`config.mk`:
```
export PLATFORM = ihp-sg13g2
export DESIGN_NAME = lc3_control_fsm
export DESIGN_NICKNAME = d
export VERILOG_FILES = /design/src/rtl/lc3_control_fsm.sv
export SDC_FILE = /design/constraint.sdc
export NUM_CORES = 1
export LEC_CHECK = 0
export ABC_CLOCK_PERIOD_IN_PS = 1550
export BUFFER_PORTS_ARGS = -buffer_cell sg13g2_buf_2
export CAP_MARGIN = 20
export CORE_ASPECT_RATIO = 0.75
export CORE_MARGIN = 17
export CORE_UTILIZATION = 45
export CTS_BUF_LIST = sg13g2_buf_2 sg13g2_buf_4 sg13g2_buf_8
export DETAILED_ROUTE_END_ITERATION = 10
export PLACE_DENSITY = 0.67
export SYNTH_ARGS = -nofsm -noshare
export SYNTH_HDL_FRONTEND = slang
export SYNTH_SLANG_ARGS = --single-unit
```
`constraint.sdc`:
```
create_clock -name Clk -period 1.55 [get_ports Clk]
set_clock_uncertainty 0.15 [all_clocks]
set_input_delay 0.155 -clock Clk [delete_from_list [all_inputs] [get_ports Clk]]
set_output_delay 0.155 -clock Clk [all_outputs]
set_load 0.01 [all_outputs]
```
`src/rtl/lc3_control_fsm.sv`:
```
// LC-3 control unit: Moore FSM sequencing fetch/decode/execute with MEM_WAIT-cycle SRAM accesses.
// Define LC3_LDI_STI_EN to add the LDI/STI indirect-addressing states.
module lc3_control_fsm #(
  parameter int MEM_WAIT = 2
) (
  input  logic       Clk,
  input  logic       Reset,
  input  logic       Run,
  input  logic       Continue,
  input  logic [3:0] Opcode,
  input  logic       IR_5,
  input  logic       IR_11,
  input  logic       BEN,
  output logic       LD_MAR,
  output logic       LD_MDR,
  output logic       LD_IR,
  output logic       LD_BEN,
  output logic       LD_CC,
  output logic       LD_REG,
  output logic       LD_PC,
  output logic       LD_LED,
  output logic       GatePC,
  output logic       GateMDR,
  output logic       GateALU,
  output logic       GateMARMUX,
  output logic       DRMUX,
  output logic       SR1MUX,
  output logic       SR2MUX,
  output logic       ADDR1MUX,
  output logic [1:0] PCMUX,
  output logic [1:0] ADDR2MUX,
  output logic [1:0] ALUK,
  output logic       MIO_EN,
  output logic       Mem_OE_n,
  output logic       Mem_WE_n
);

  localparam int CW = (MEM_WAIT > 1) ? $clog2(MEM_WAIT) : 1;
  localparam logic [CW-1:0] WAIT_LOAD = CW'(MEM_WAIT - 1);

  typedef enum logic [4:0] {
    HALTED, S18, S33, S35, S32,
    S01, S05, S09, S00, S22, S12, S04, S21, S20,
    S06, S25, S27, S07, S23, S16, S13, S13W
`ifdef LC3_LDI_STI_EN
    , S10, S11, S24, S29, S26, S30
`endif
  } state_e;

  typedef struct packed {
    logic       ld_mar, ld_mdr, ld_ir, ld_ben, ld_cc, ld_reg, ld_pc, ld_led;
    logic       gate_pc, gate_mdr, gate_alu, gate_marmux;
    logic       drmux, sr1mux, sr2mux, addr1mux;
    logic [1:0] pcmux, addr2mux, aluk;
    logic       mio_en, mem_oe_n, mem_we_n;
  } ctrl_t;

  state_e        state_q, state_d;
  logic [CW-1:0] cnt_q, cnt_d;
  ctrl_t         ctrl_q;

  function automatic logic is_mem(state_e s);
    return (s == S33) || (s == S25) || (s == S16)
`ifdef LC3_LDI_STI_EN
        || (s == S24) || (s == S29)
`endif
        ;
  endfunction

  // Control word for a state; registered from the next state so outputs track state_q exactly.
  function automatic ctrl_t decode(state_e s, logic ir5);
    ctrl_t c;
    c          = '0;
    c.mem_oe_n = 1'b1;
    c.mem_we_n = 1'b1;
    case (s)
      S18: begin c.gate_pc = 1'b1; c.ld_mar = 1'b1; c.ld_pc = 1'b1; end
      S33, S25: begin c.mem_oe_n = 1'b0; c.mio_en = 1'b1; c.ld_mdr = 1'b1; end
      S35: begin c.gate_mdr = 1'b1; c.ld_ir = 1'b1; end
      S32: c.ld_ben = 1'b1;
      S01, S05: begin
        c.sr1mux = 1'b1; c.sr2mux = ir5; c.gate_alu = 1'b1;
        c.ld_reg = 1'b1; c.ld_cc = 1'b1;
        c.aluk   = (s == S05) ? 2'b01 : 2'b00;
      end
      S09: begin
        c.sr1mux = 1'b1; c.aluk = 2'b10; c.gate_alu = 1'b1;
        c.ld_reg = 1'b1; c.ld_cc = 1'b1;
      end
      S22: begin c.addr2mux = 2'b01; c.pcmux = 2'b10; c.ld_pc = 1'b1; end
      S12, S20: begin
        c.sr1mux = 1'b1; c.addr1mux = 1'b1; c.addr2mux = 2'b11;
        c.pcmux  = 2'b10; c.ld_pc = 1'b1;
      end
      S04: begin c.gate_pc = 1'b1; c.drmux = 1'b1; c.ld_reg = 1'b1; end
      S21: begin c.addr2mux = 2'b00; c.pcmux = 2'b10; c.ld_pc = 1'b1; end
      S06, S07: begin
        c.sr1mux = 1'b1; c.addr1mux = 1'b1; c.addr2mux = 2'b10;
        c.gate_marmux = 1'b1; c.ld_mar = 1'b1;
      end
      S27: begin c.gate_mdr = 1'b1; c.ld_reg = 1'b1; c.ld_cc = 1'b1; end
      S23: begin c.aluk = 2'b11; c.gate_alu = 1'b1; c.ld_mdr = 1'b1; end
      S16: c.mem_we_n = 1'b0;
      S13, S13W: c.ld_led = 1'b1;
`ifdef LC3_LDI_STI_EN
      S10, S11: begin c.addr2mux = 2'b01; c.gate_marmux = 1'b1; c.ld_mar = 1'b1; end
      S24, S29: begin c.mem_oe_n = 1'b0; c.mio_en = 1'b1; c.ld_mdr = 1'b1; end
      S26, S30: begin c.gate_mdr = 1'b1; c.ld_mar = 1'b1; end
`endif
      default: ;
    endcase
    return c;
  endfunction

  always_comb begin
    // NOTE: every comb output gets a default first so no path can infer a latch.
    state_d = state_q;
    cnt_d   = '0;
    case (state_q)
      HALTED: if (Run) state_d = S18;
      S18:    state_d = S33;
      S33:    if (cnt_q == '0) state_d = S35; else cnt_d = cnt_q - 1'b1;
      S35:    state_d = S32;
      S32: begin
        case (Opcode)
          4'b0001: state_d = S01;
          4'b0101: state_d = S05;
          4'b1001: state_d = S09;
          4'b0000: state_d = S00;
          4'b1100: state_d = S12;
          4'b0100: state_d = S04;
          4'b0110: state_d = S06;
          4'b0111: state_d = S07;
          4'b1101: state_d = S13;
`ifdef LC3_LDI_STI_EN
          4'b1010: state_d = S10;
          4'b1011: state_d = S11;
`endif
          default: state_d = S18;
        endcase
      end
      S00:    state_d = BEN ? S22 : S18;
      S04:    state_d = IR_11 ? S21 : S20;
      S06:    state_d = S25;
      S25:    if (cnt_q == '0) state_d = S27; else cnt_d = cnt_q - 1'b1;
      S07:    state_d = S23;
      S23:    state_d = S16;
      S16:    if (cnt_q == '0) state_d = S18; else cnt_d = cnt_q - 1'b1;
      S13:    if (Continue) state_d = S13W;
      // Requiring Continue to drop keeps one long press from releasing two pauses.
      S13W:   if (!Continue) state_d = S18;
`ifdef LC3_LDI_STI_EN
      S10:    state_d = S24;
      S24:    if (cnt_q == '0) state_d = S26; else cnt_d = cnt_q - 1'b1;
      S26:    state_d = S25;
      S11:    state_d = S29;
      S29:    if (cnt_q == '0) state_d = S30; else cnt_d = cnt_q - 1'b1;
      S30:    state_d = S23;
`endif
      S01, S05, S09, S22, S12, S21, S20, S27: state_d = S18;
      default: state_d = HALTED;
    endcase
    if (is_mem(state_d) && (state_d != state_q)) cnt_d = WAIT_LOAD;
  end

  always_ff @(posedge Clk or negedge Reset) begin
    if (!Reset) begin
      state_q <= HALTED;
      cnt_q   <= '0;
      ctrl_q  <= decode(HALTED, 1'b0);
    end else begin
      // NOTE: sequential state uses non-blocking assignments so all registers update together.
      state_q <= state_d;
      cnt_q   <= cnt_d;
      ctrl_q  <= decode(state_d, IR_5);
    end
  end

  assign LD_MAR     = ctrl_q.ld_mar;
  assign LD_MDR     = ctrl_q.ld_mdr;
  assign LD_IR      = ctrl_q.ld_ir;
  assign LD_BEN     = ctrl_q.ld_ben;
  assign LD_CC      = ctrl_q.ld_cc;
  assign LD_REG     = ctrl_q.ld_reg;
  assign LD_PC      = ctrl_q.ld_pc;
  assign LD_LED     = ctrl_q.ld_led;
  assign GatePC     = ctrl_q.gate_pc;
  assign GateMDR    = ctrl_q.gate_mdr;
  assign GateALU    = ctrl_q.gate_alu;
  assign GateMARMUX = ctrl_q.gate_marmux;
  assign DRMUX      = ctrl_q.drmux;
  assign SR1MUX     = ctrl_q.sr1mux;
  assign SR2MUX     = ctrl_q.sr2mux;
  assign ADDR1MUX   = ctrl_q.addr1mux;
  assign PCMUX      = ctrl_q.pcmux;
  assign ADDR2MUX   = ctrl_q.addr2mux;
  assign ALUK       = ctrl_q.aluk;
  assign MIO_EN     = ctrl_q.mio_en;
  assign Mem_OE_n   = ctrl_q.mem_oe_n;
  assign Mem_WE_n   = ctrl_q.mem_we_n;

endmodule

```
==> results of run 1 <==
==> path summary, 6_finish.rpt <==
kind	start	cells past startpoint	endpoint	slack [ns]
max in group asynchronous	Reset	3	LD_IR$_DFF_PN0_	0.82
worst min register to register	cnt_q$_DFF_PN0_	2	LD_IR$_DFF_PN0_	0.31
min in group Clk	IR_11	3	ADDR2MUX[0]$_DFF_PN0_	0.06
worst max-delay path	state_q[0]$_DFF_PN0_	10	SR1MUX$_DFF_PN0_	-0.02
worst min-delay path	Reset	1	DRMUX$_DFF_PN0_	0.01
worst max register to register	state_q[0]$_DFF_PN0_	10	SR1MUX$_DFF_PN0_	-0.02
==> routing by layer <==
layer | GRT usage | wire, µm
Metal5 | 0 | 0
Metal4 | 0 | 196
Metal3 | 0.119 | 3280
Metal2 | 0.164 | 3560
==> Yosys cell counts (all sizes together) (2+ instances only) <==
library cell / count / share of area
a21o: 5 / 0.020
a21oi: 10 / 0.028
a221oi: 6 / 0.027
a22oi: 3 / 0.010
and2: 7 / 0.020
and3: 2 / 0.0080
buf: 15 / 0.081
dfrbpq: 29 / 0.44
inv: 14 / 0.029
mux2: 2 / 0.011
nand2: 18 / 0.041
nand2b: 15 / 0.044
nand3: 7 / 0.020
nand3b: 5 / 0.020
nand4: 3 / 0.010
nor2: 19 / 0.043
nor2b: 6 / 0.018
nor3: 7 / 0.022
nor4: 3 / 0.010
o21ai: 13 / 0.037
or2: 9 / 0.026
or3: 2 / 0.0080
xor2: 2 / 0.0091
==> stage by stage <==
step	power, W	instances	instance area (µm²)	util
after floorplan	0.00228	205	3200	-
after global placement	0.00270	293	3800	0.576
after detailed placement	0.00271	293	3800	0.576
after CTS	0.00317	311	4020	0.609
after global routing	0.00370	322	4320	0.654
final	0.00349	322	4320	0.654
==> worst max-delay path: stages (launching register included) <==
cell	delay, ns
sg13g2_dfrbpq_2	0.23
sg13g2_buf_8	0.09
sg13g2_nor3_2	0.11
sg13g2_nor2b_2	0.17
sg13g2_buf_1	0.10
sg13g2_a221oi_1	0.08
sg13g2_buf_2	0.12
sg13g2_buf_8	0.09
sg13g2_and2_1	0.07
sg13g2_o21ai_1	0.11
sg13g2_nand3_1	0.11
==> area by class of cell <==
cell class	count	area share
multi-input combinational	146	0.351
tie	1	0.00168
inverter	14	0.0223
clock inverter	3	0.00378
timing repair buffer	120	0.261
clock buffer	9	0.0303
sequential	29	0.331
==> logic make-up (layout without fill, tap and decap cells) <==
kind of cell | after synthesis | count (layout) | share of synthesized area
AND/OR/NAND/NOR | 104 | 104 | 0.295
buffers and inverters | 29 | 146 | 0.110
flip-flops | 29 | 29 | 0.445
XOR/XNOR | 3 | 3 | 0.0136
multiplexers | 2 | 2 | 0.0114
other | 1 | 1 | 0.00227
AO/OA/AOI/OAI | 37 | 37 | 0.123
==> cell usage in the layout, fill, tap and decap left out, types with 6 or more instances in the layout <==
cell / instances
sg13g2_or2_1: 8
sg13g2_buf_1: 62
sg13g2_nor2_1: 14
sg13g2_and2_1: 6
sg13g2_buf_4: 11
sg13g2_nand2b_1: 14
sg13g2_buf_8: 9
sg13g2_a21oi_1: 8
sg13g2_dfrbpq_1: 25
sg13g2_o21ai_1: 13
sg13g2_inv_1: 14
sg13g2_nand3_1: 7
sg13g2_nand2_2: 6
sg13g2_buf_2: 46
sg13g2_a221oi_1: 6
sg13g2_nand2_1: 12
==> power by group through the flow <==
| stage | sequential (W) | combinational, W | clock [W] |
|---|---|---|---|
| after CTS | 0.00135 | 0.00140 | 0.000415 |
| after floorplan | 0.00138 | 0.000904 | 0 |
| after global placement | 0.00136 | 0.00134 | 0 |
| after global routing | 0.00137 | 0.00188 | 0.000447 |
| final | 0.00136 | 0.00173 | 0.000406 |
| after detailed placement | 0.00136 | 0.00135 | 0 |
==> repair_timing <==
item                                   4_1_cts  5_1_grt
setup buffers                                6       12
hold buffers                                 0        1
setup endpoints to repair                   19       20
pin swaps                                    7       30
gates resized for setup                      7       35
endpoints found under the hold margin        0        1
==> flow_metrics.tcl, run 1 <==
set metrics [dict create \
    run_status "finished, violations left" \
    violations "setup timing" \
    drtPass1Iterations 4 \
    synth.yosys.warnings 1 \
    clock_sink_count 29 \
    post_synthesis_sequential_element_count 29 \
    post_drt_wl_per_cell_um 21.9 \
    nets 332 \
    globalRouteOverflowTotal 0 \
    fanout_violations 0 \
    post_synth_inst_count 205 \
    wl_um 7040 \
    drv.max_cap_violation_count 0 \
    totalNegativeSetupSlack_ns -0.0367 \
    tritoncts "built" \
    grt_first_pass_wirelength_um 10800 \
    rsz0062_at_grt "yes" \
    total_leakage_power_nw 169 \
    detailedRoute.firstIterationViolations 110 \
    place.detailed.hpwl_um 5150 \
    n_antenna_cell 0 \
    floorplan.die.width_um 131 \
    power.clock.fraction 0.116 \
    finalWorstSetupSlack_ns -0.0209 \
    later_pin_clock_latency_in_the_skew_report_ns 0.22 \
    ir_worst_vdd_v 0.00932 \
    number_of_clock_buffers_inserted_by_tritoncts 9 \
    cts_max_level 3 \
    critPathKind "register to register" \
    ff_latch_area_um2 1430 \
    vias_per_cell 5.58 \
    setup_viol_count_final 3 \
    root_buffer "sg13g2_buf_4" \
    syn_area_um2 3200 \
    place_worst_setup_slack_ns -0.134 \
    syn2layout_area_growth_pct 35.1 \
    power_report.internal_total_w 0.00239 \
    grt_max_degree 9 \
    worstPathMaxFanout 7 \
    p_comb_frac 0.494 \
    part_of_the_total_power_dissipated_in_sequential_elements 0.390 \
    initial_antenna_violation_count 0 \
    vias 1797 \
    cp.arrival_ns 1.50 \
    rows 18 \
    p_per_area_nw_per_um2 809 \
    synth_ff_type "sg13g2_dfrbpq_1" \
    synth_area_per_cell_um2 15.6 \
    grt_use_total 0.0691 \
    max_freq_mhz 637 \
    coreArea_um2 6600 \
    drive_above_1_share 0.304 \
    multi_input_area_um2 1510 \
    area_of_the_die_um2 14000 \
    clock_tree.buffer_depth 2 \
    portBuffers 34 \
    p_sw_w 0.00110 \
    gp_routability_congestion 0.477 \
    fin_crit_sh 1.01 \
    drc_errors 0 \
    i_o_pins 36 \
    synth_nets 216 \
    largest_register_ffs 5 \
    fillCellCount 349 \
    worstPathRequired_ns 1.48 \
    hold_viol_final 0 \
    worstSetupEndpointType "register" \
    slew-limit-headroom 0.917 \
    initial_core_util 0.484 \
    report.final.slew_viol_count 0 \
    floorplan.die.height_um 107 \
    final.hold.worst_slack_ns 0.0148 \
    startpoint_types "register" \
    holdCritPathClass "input port to asynchronous set/reset pin" \
    layout_min_cycle_time_ns 1.57 \
    synth-seq-area-share 0.445 \
    regMostFlops "state_q" \
    first_global_vias 1793 \
    routed_antenna_nets 0 \
    cts.clk_slew.worst_paths_ns 0.04 \
    tapcell.inserted 0 \
    pin_slew_with_the_least_headroom_to_its_limit_ns 0.209 \
    count_of_different_cell_masters_after_synthesis 35 \
    p_sw_frac 0.315 \
]
(Power assumes the default switching activity.)
==> run 2, diff against run 1 <==
- SKIP_CTS_REPAIR_TIMING: not set -> 1
==> flow_metrics.tcl, run 2 (synthesis gave the netlist of run 1 again) <==
set metrics [dict create \
    drive_above_1_share 0.266 \
    setup_viol_count_final 6 \
    ff2ff_setup_slack_ns -0.03 \
    largest_register_ffs 5 \
    finalWorstSetupSlack_ns -0.0334 \
    max_freq_mhz 632 \
    rsz0062_at_grt "yes" \
    place.detailed.hpwl_um 5150 \
    worstSetupEndpointType "register" \
    max_stage_delay_ns 0.22 \
    hold_viol_final 0 \
    portBuffers 34 \
    initial_antenna_violation_count 0 \
    tapcell.inserted 0 \
    nets 326 \
    cts.clk_slew.worst_paths_ns 0.04 \
    floorplan.die.height_um 107 \
    cts_max_level 3 \
    startpoint_types "register" \
    rows 18 \
    layout.core_utilization 0.627 \
    critical-path-top-delay-family "simple AND/OR/NAND/NOR gates" \
    clock_sink_count 29 \
    place_worst_setup_slack_ns -0.134 \
    root_buffer "sg13g2_buf_4" \
    run_status "finished, violations left" \
    ir_worst_vdd_v 0.0115 \
    detailedRoute.firstIterationViolations 84 \
    syn2layout_area_growth_pct 29.4 \
    grt_max_degree 9 \
    globalRouteOverflowTotal 0 \
    violations "setup timing" \
    layout.cells.most_common_list "sg13g2_buf_1 (61), sg13g2_buf_2 (47), sg13g2_dfrbpq_1 (25)" \
    vias_per_cell 5.49 \
    wl_um 6740 \
    drtPass1Iterations 4 \
    worstPathMaxFanout 7 \
    initial_core_util 0.484 \
    critPathKind "register to register" \
    worstPathRequired_ns 1.48 \
    slew-limit-headroom 0.917 \
    layout_min_cycle_time_ns 1.58 \
    crit_path_frequent_cell "sg13g2_buf_8" \
    commonest_non_fill_non_tap_cell_in_the_layout "sg13g2_buf_1" \
    pin_slew_with_the_least_headroom_to_its_limit_ns 0.208 \
    holdCritPathClass "input port to register" \
    i_o_pins 36 \
    cp_cell_sequence "buf_8 -> nor3_2 -> nor2b_2 -> buf_1 -> a221oi_1 -> buf_2 -> buf_8 -> and2_1 -> o21ai_1 -> nand3_1" \
    grt_use_total 0.0672 \
    first_global_vias 1752 \
    fanout_violations 0 \
    fillCellCount 367 \
    post_drt_wl_per_cell_um 21.3 \
    vias 1735 \
    regMostFlops "state_q" \
    worst_path_max_delay_cell "sg13g2_dfrbpq_2" \
    tritoncts "built" \
    drv.max_cap_violation_count 0 \
    gp_routability_congestion 0.477 \
    clock_tree.buffer_depth 2 \
    n_antenna_cell 0 \
    later_pin_clock_latency_in_the_skew_report_ns 0.22 \
    routed_antenna_nets 0 \
    number_of_clock_buffers_inserted_by_tritoncts 9 \
    p_per_area_nw_per_um2 790 \
    total_leakage_power_nw 177 \
    grt_first_pass_wirelength_um 10500 \
    final.hold.worst_slack_ns 0.00740 \
    report.final.slew_viol_count 0 \
    cp.arrival_ns 1.52 \
    fin_crit_sh 1.02 \
    area_of_the_die_um2 14000 \
    coreArea_um2 6600 \
    crit_buf_inv 4 \
    floorplan.die.width_um 131 \
    drc_errors 0 \
]
run 2: cell count changes in the layout (fill, tap and decap cells not counted), moves of 2 or more:
cell	change
sg13g2_nand2_1	+2
sg13g2_nor2_1	+3
sg13g2_buf_8	-5
sg13g2_nor2_2	-3
sg13g2_nor3_1	+2
sg13g2_a21oi_1	+2
sg13g2_a21oi_2	-2
sg13g2_nand2_2	-2
sg13g2_nor3_2	-2
run 2: stage by stage:
stage	total power, W	cells	TNS, ns	cell area [µm²]
floorplan	0.00228	205	0	3200
global placement	0.00270	293	-1.25	3800
detailed placement	0.00271	293	-1.48	3800
CTS	0.00312	305	-1.86	3950
global route	0.00348	316	-1.36	4140
finish	0.00327	316	-0.105	4140
run 2: where the power goes:
group          total [W]  switching, W  internal (W)
logic            0.00150      0.000774      0.000728
clock network   0.000406      0.000188      0.000218
registers        0.00136     0.0000571       0.00130
run 2: worst register-to-register path: cells and delay by family, from the launching register on:
kind,cells,stage delay [ns]
and+or+nand+nor,4,0.47
buffers and inverters,4,0.41
DFF,1,0.22
AOI/OAI and AO/OA,2,0.20
run 2: final timing paths:
kind	start	to	cells after the start
setup / recovery	state_q[0]$_DFF_PN0_	SR1MUX$_DFF_PN0_	10
hold / removal	IR_5	SR2MUX$_DFF_PN0_	4
setup reg to reg	state_q[0]$_DFF_PN0_	SR1MUX$_DFF_PN0_	10
hold reg to reg	state_q[0]$_DFF_PN0_	cnt_q$_DFF_PN0_	3
max in group asynchronous	Reset	LD_IR$_DFF_PN0_	3
min in group asynchronous	Reset	DRMUX$_DFF_PN0_	1
run 2: layout make-up:
cell class | count | area [µm²] | area share
Timing Repair Buffer | 114 | 992 | 0.240
Multi-Input combinational cell | 146 | 1470 | 0.355
Clock buffer | 9 | 131 | 0.0316
Tie cell | 1 | 7.26 | 0.00176
Inverter | 14 | 92.5 | 0.0224
Clock inverter | 3 | 16.3 | 0.00395
Sequential cell | 29 | 1430 | 0.345
run 2: routing by layer:
metal | wire (µm) | track usage
Metal2 | 3390 | 0.158
Metal3 | 3240 | 0.117
Metal4 | 103 | 0
Metal5 | 0 | 0
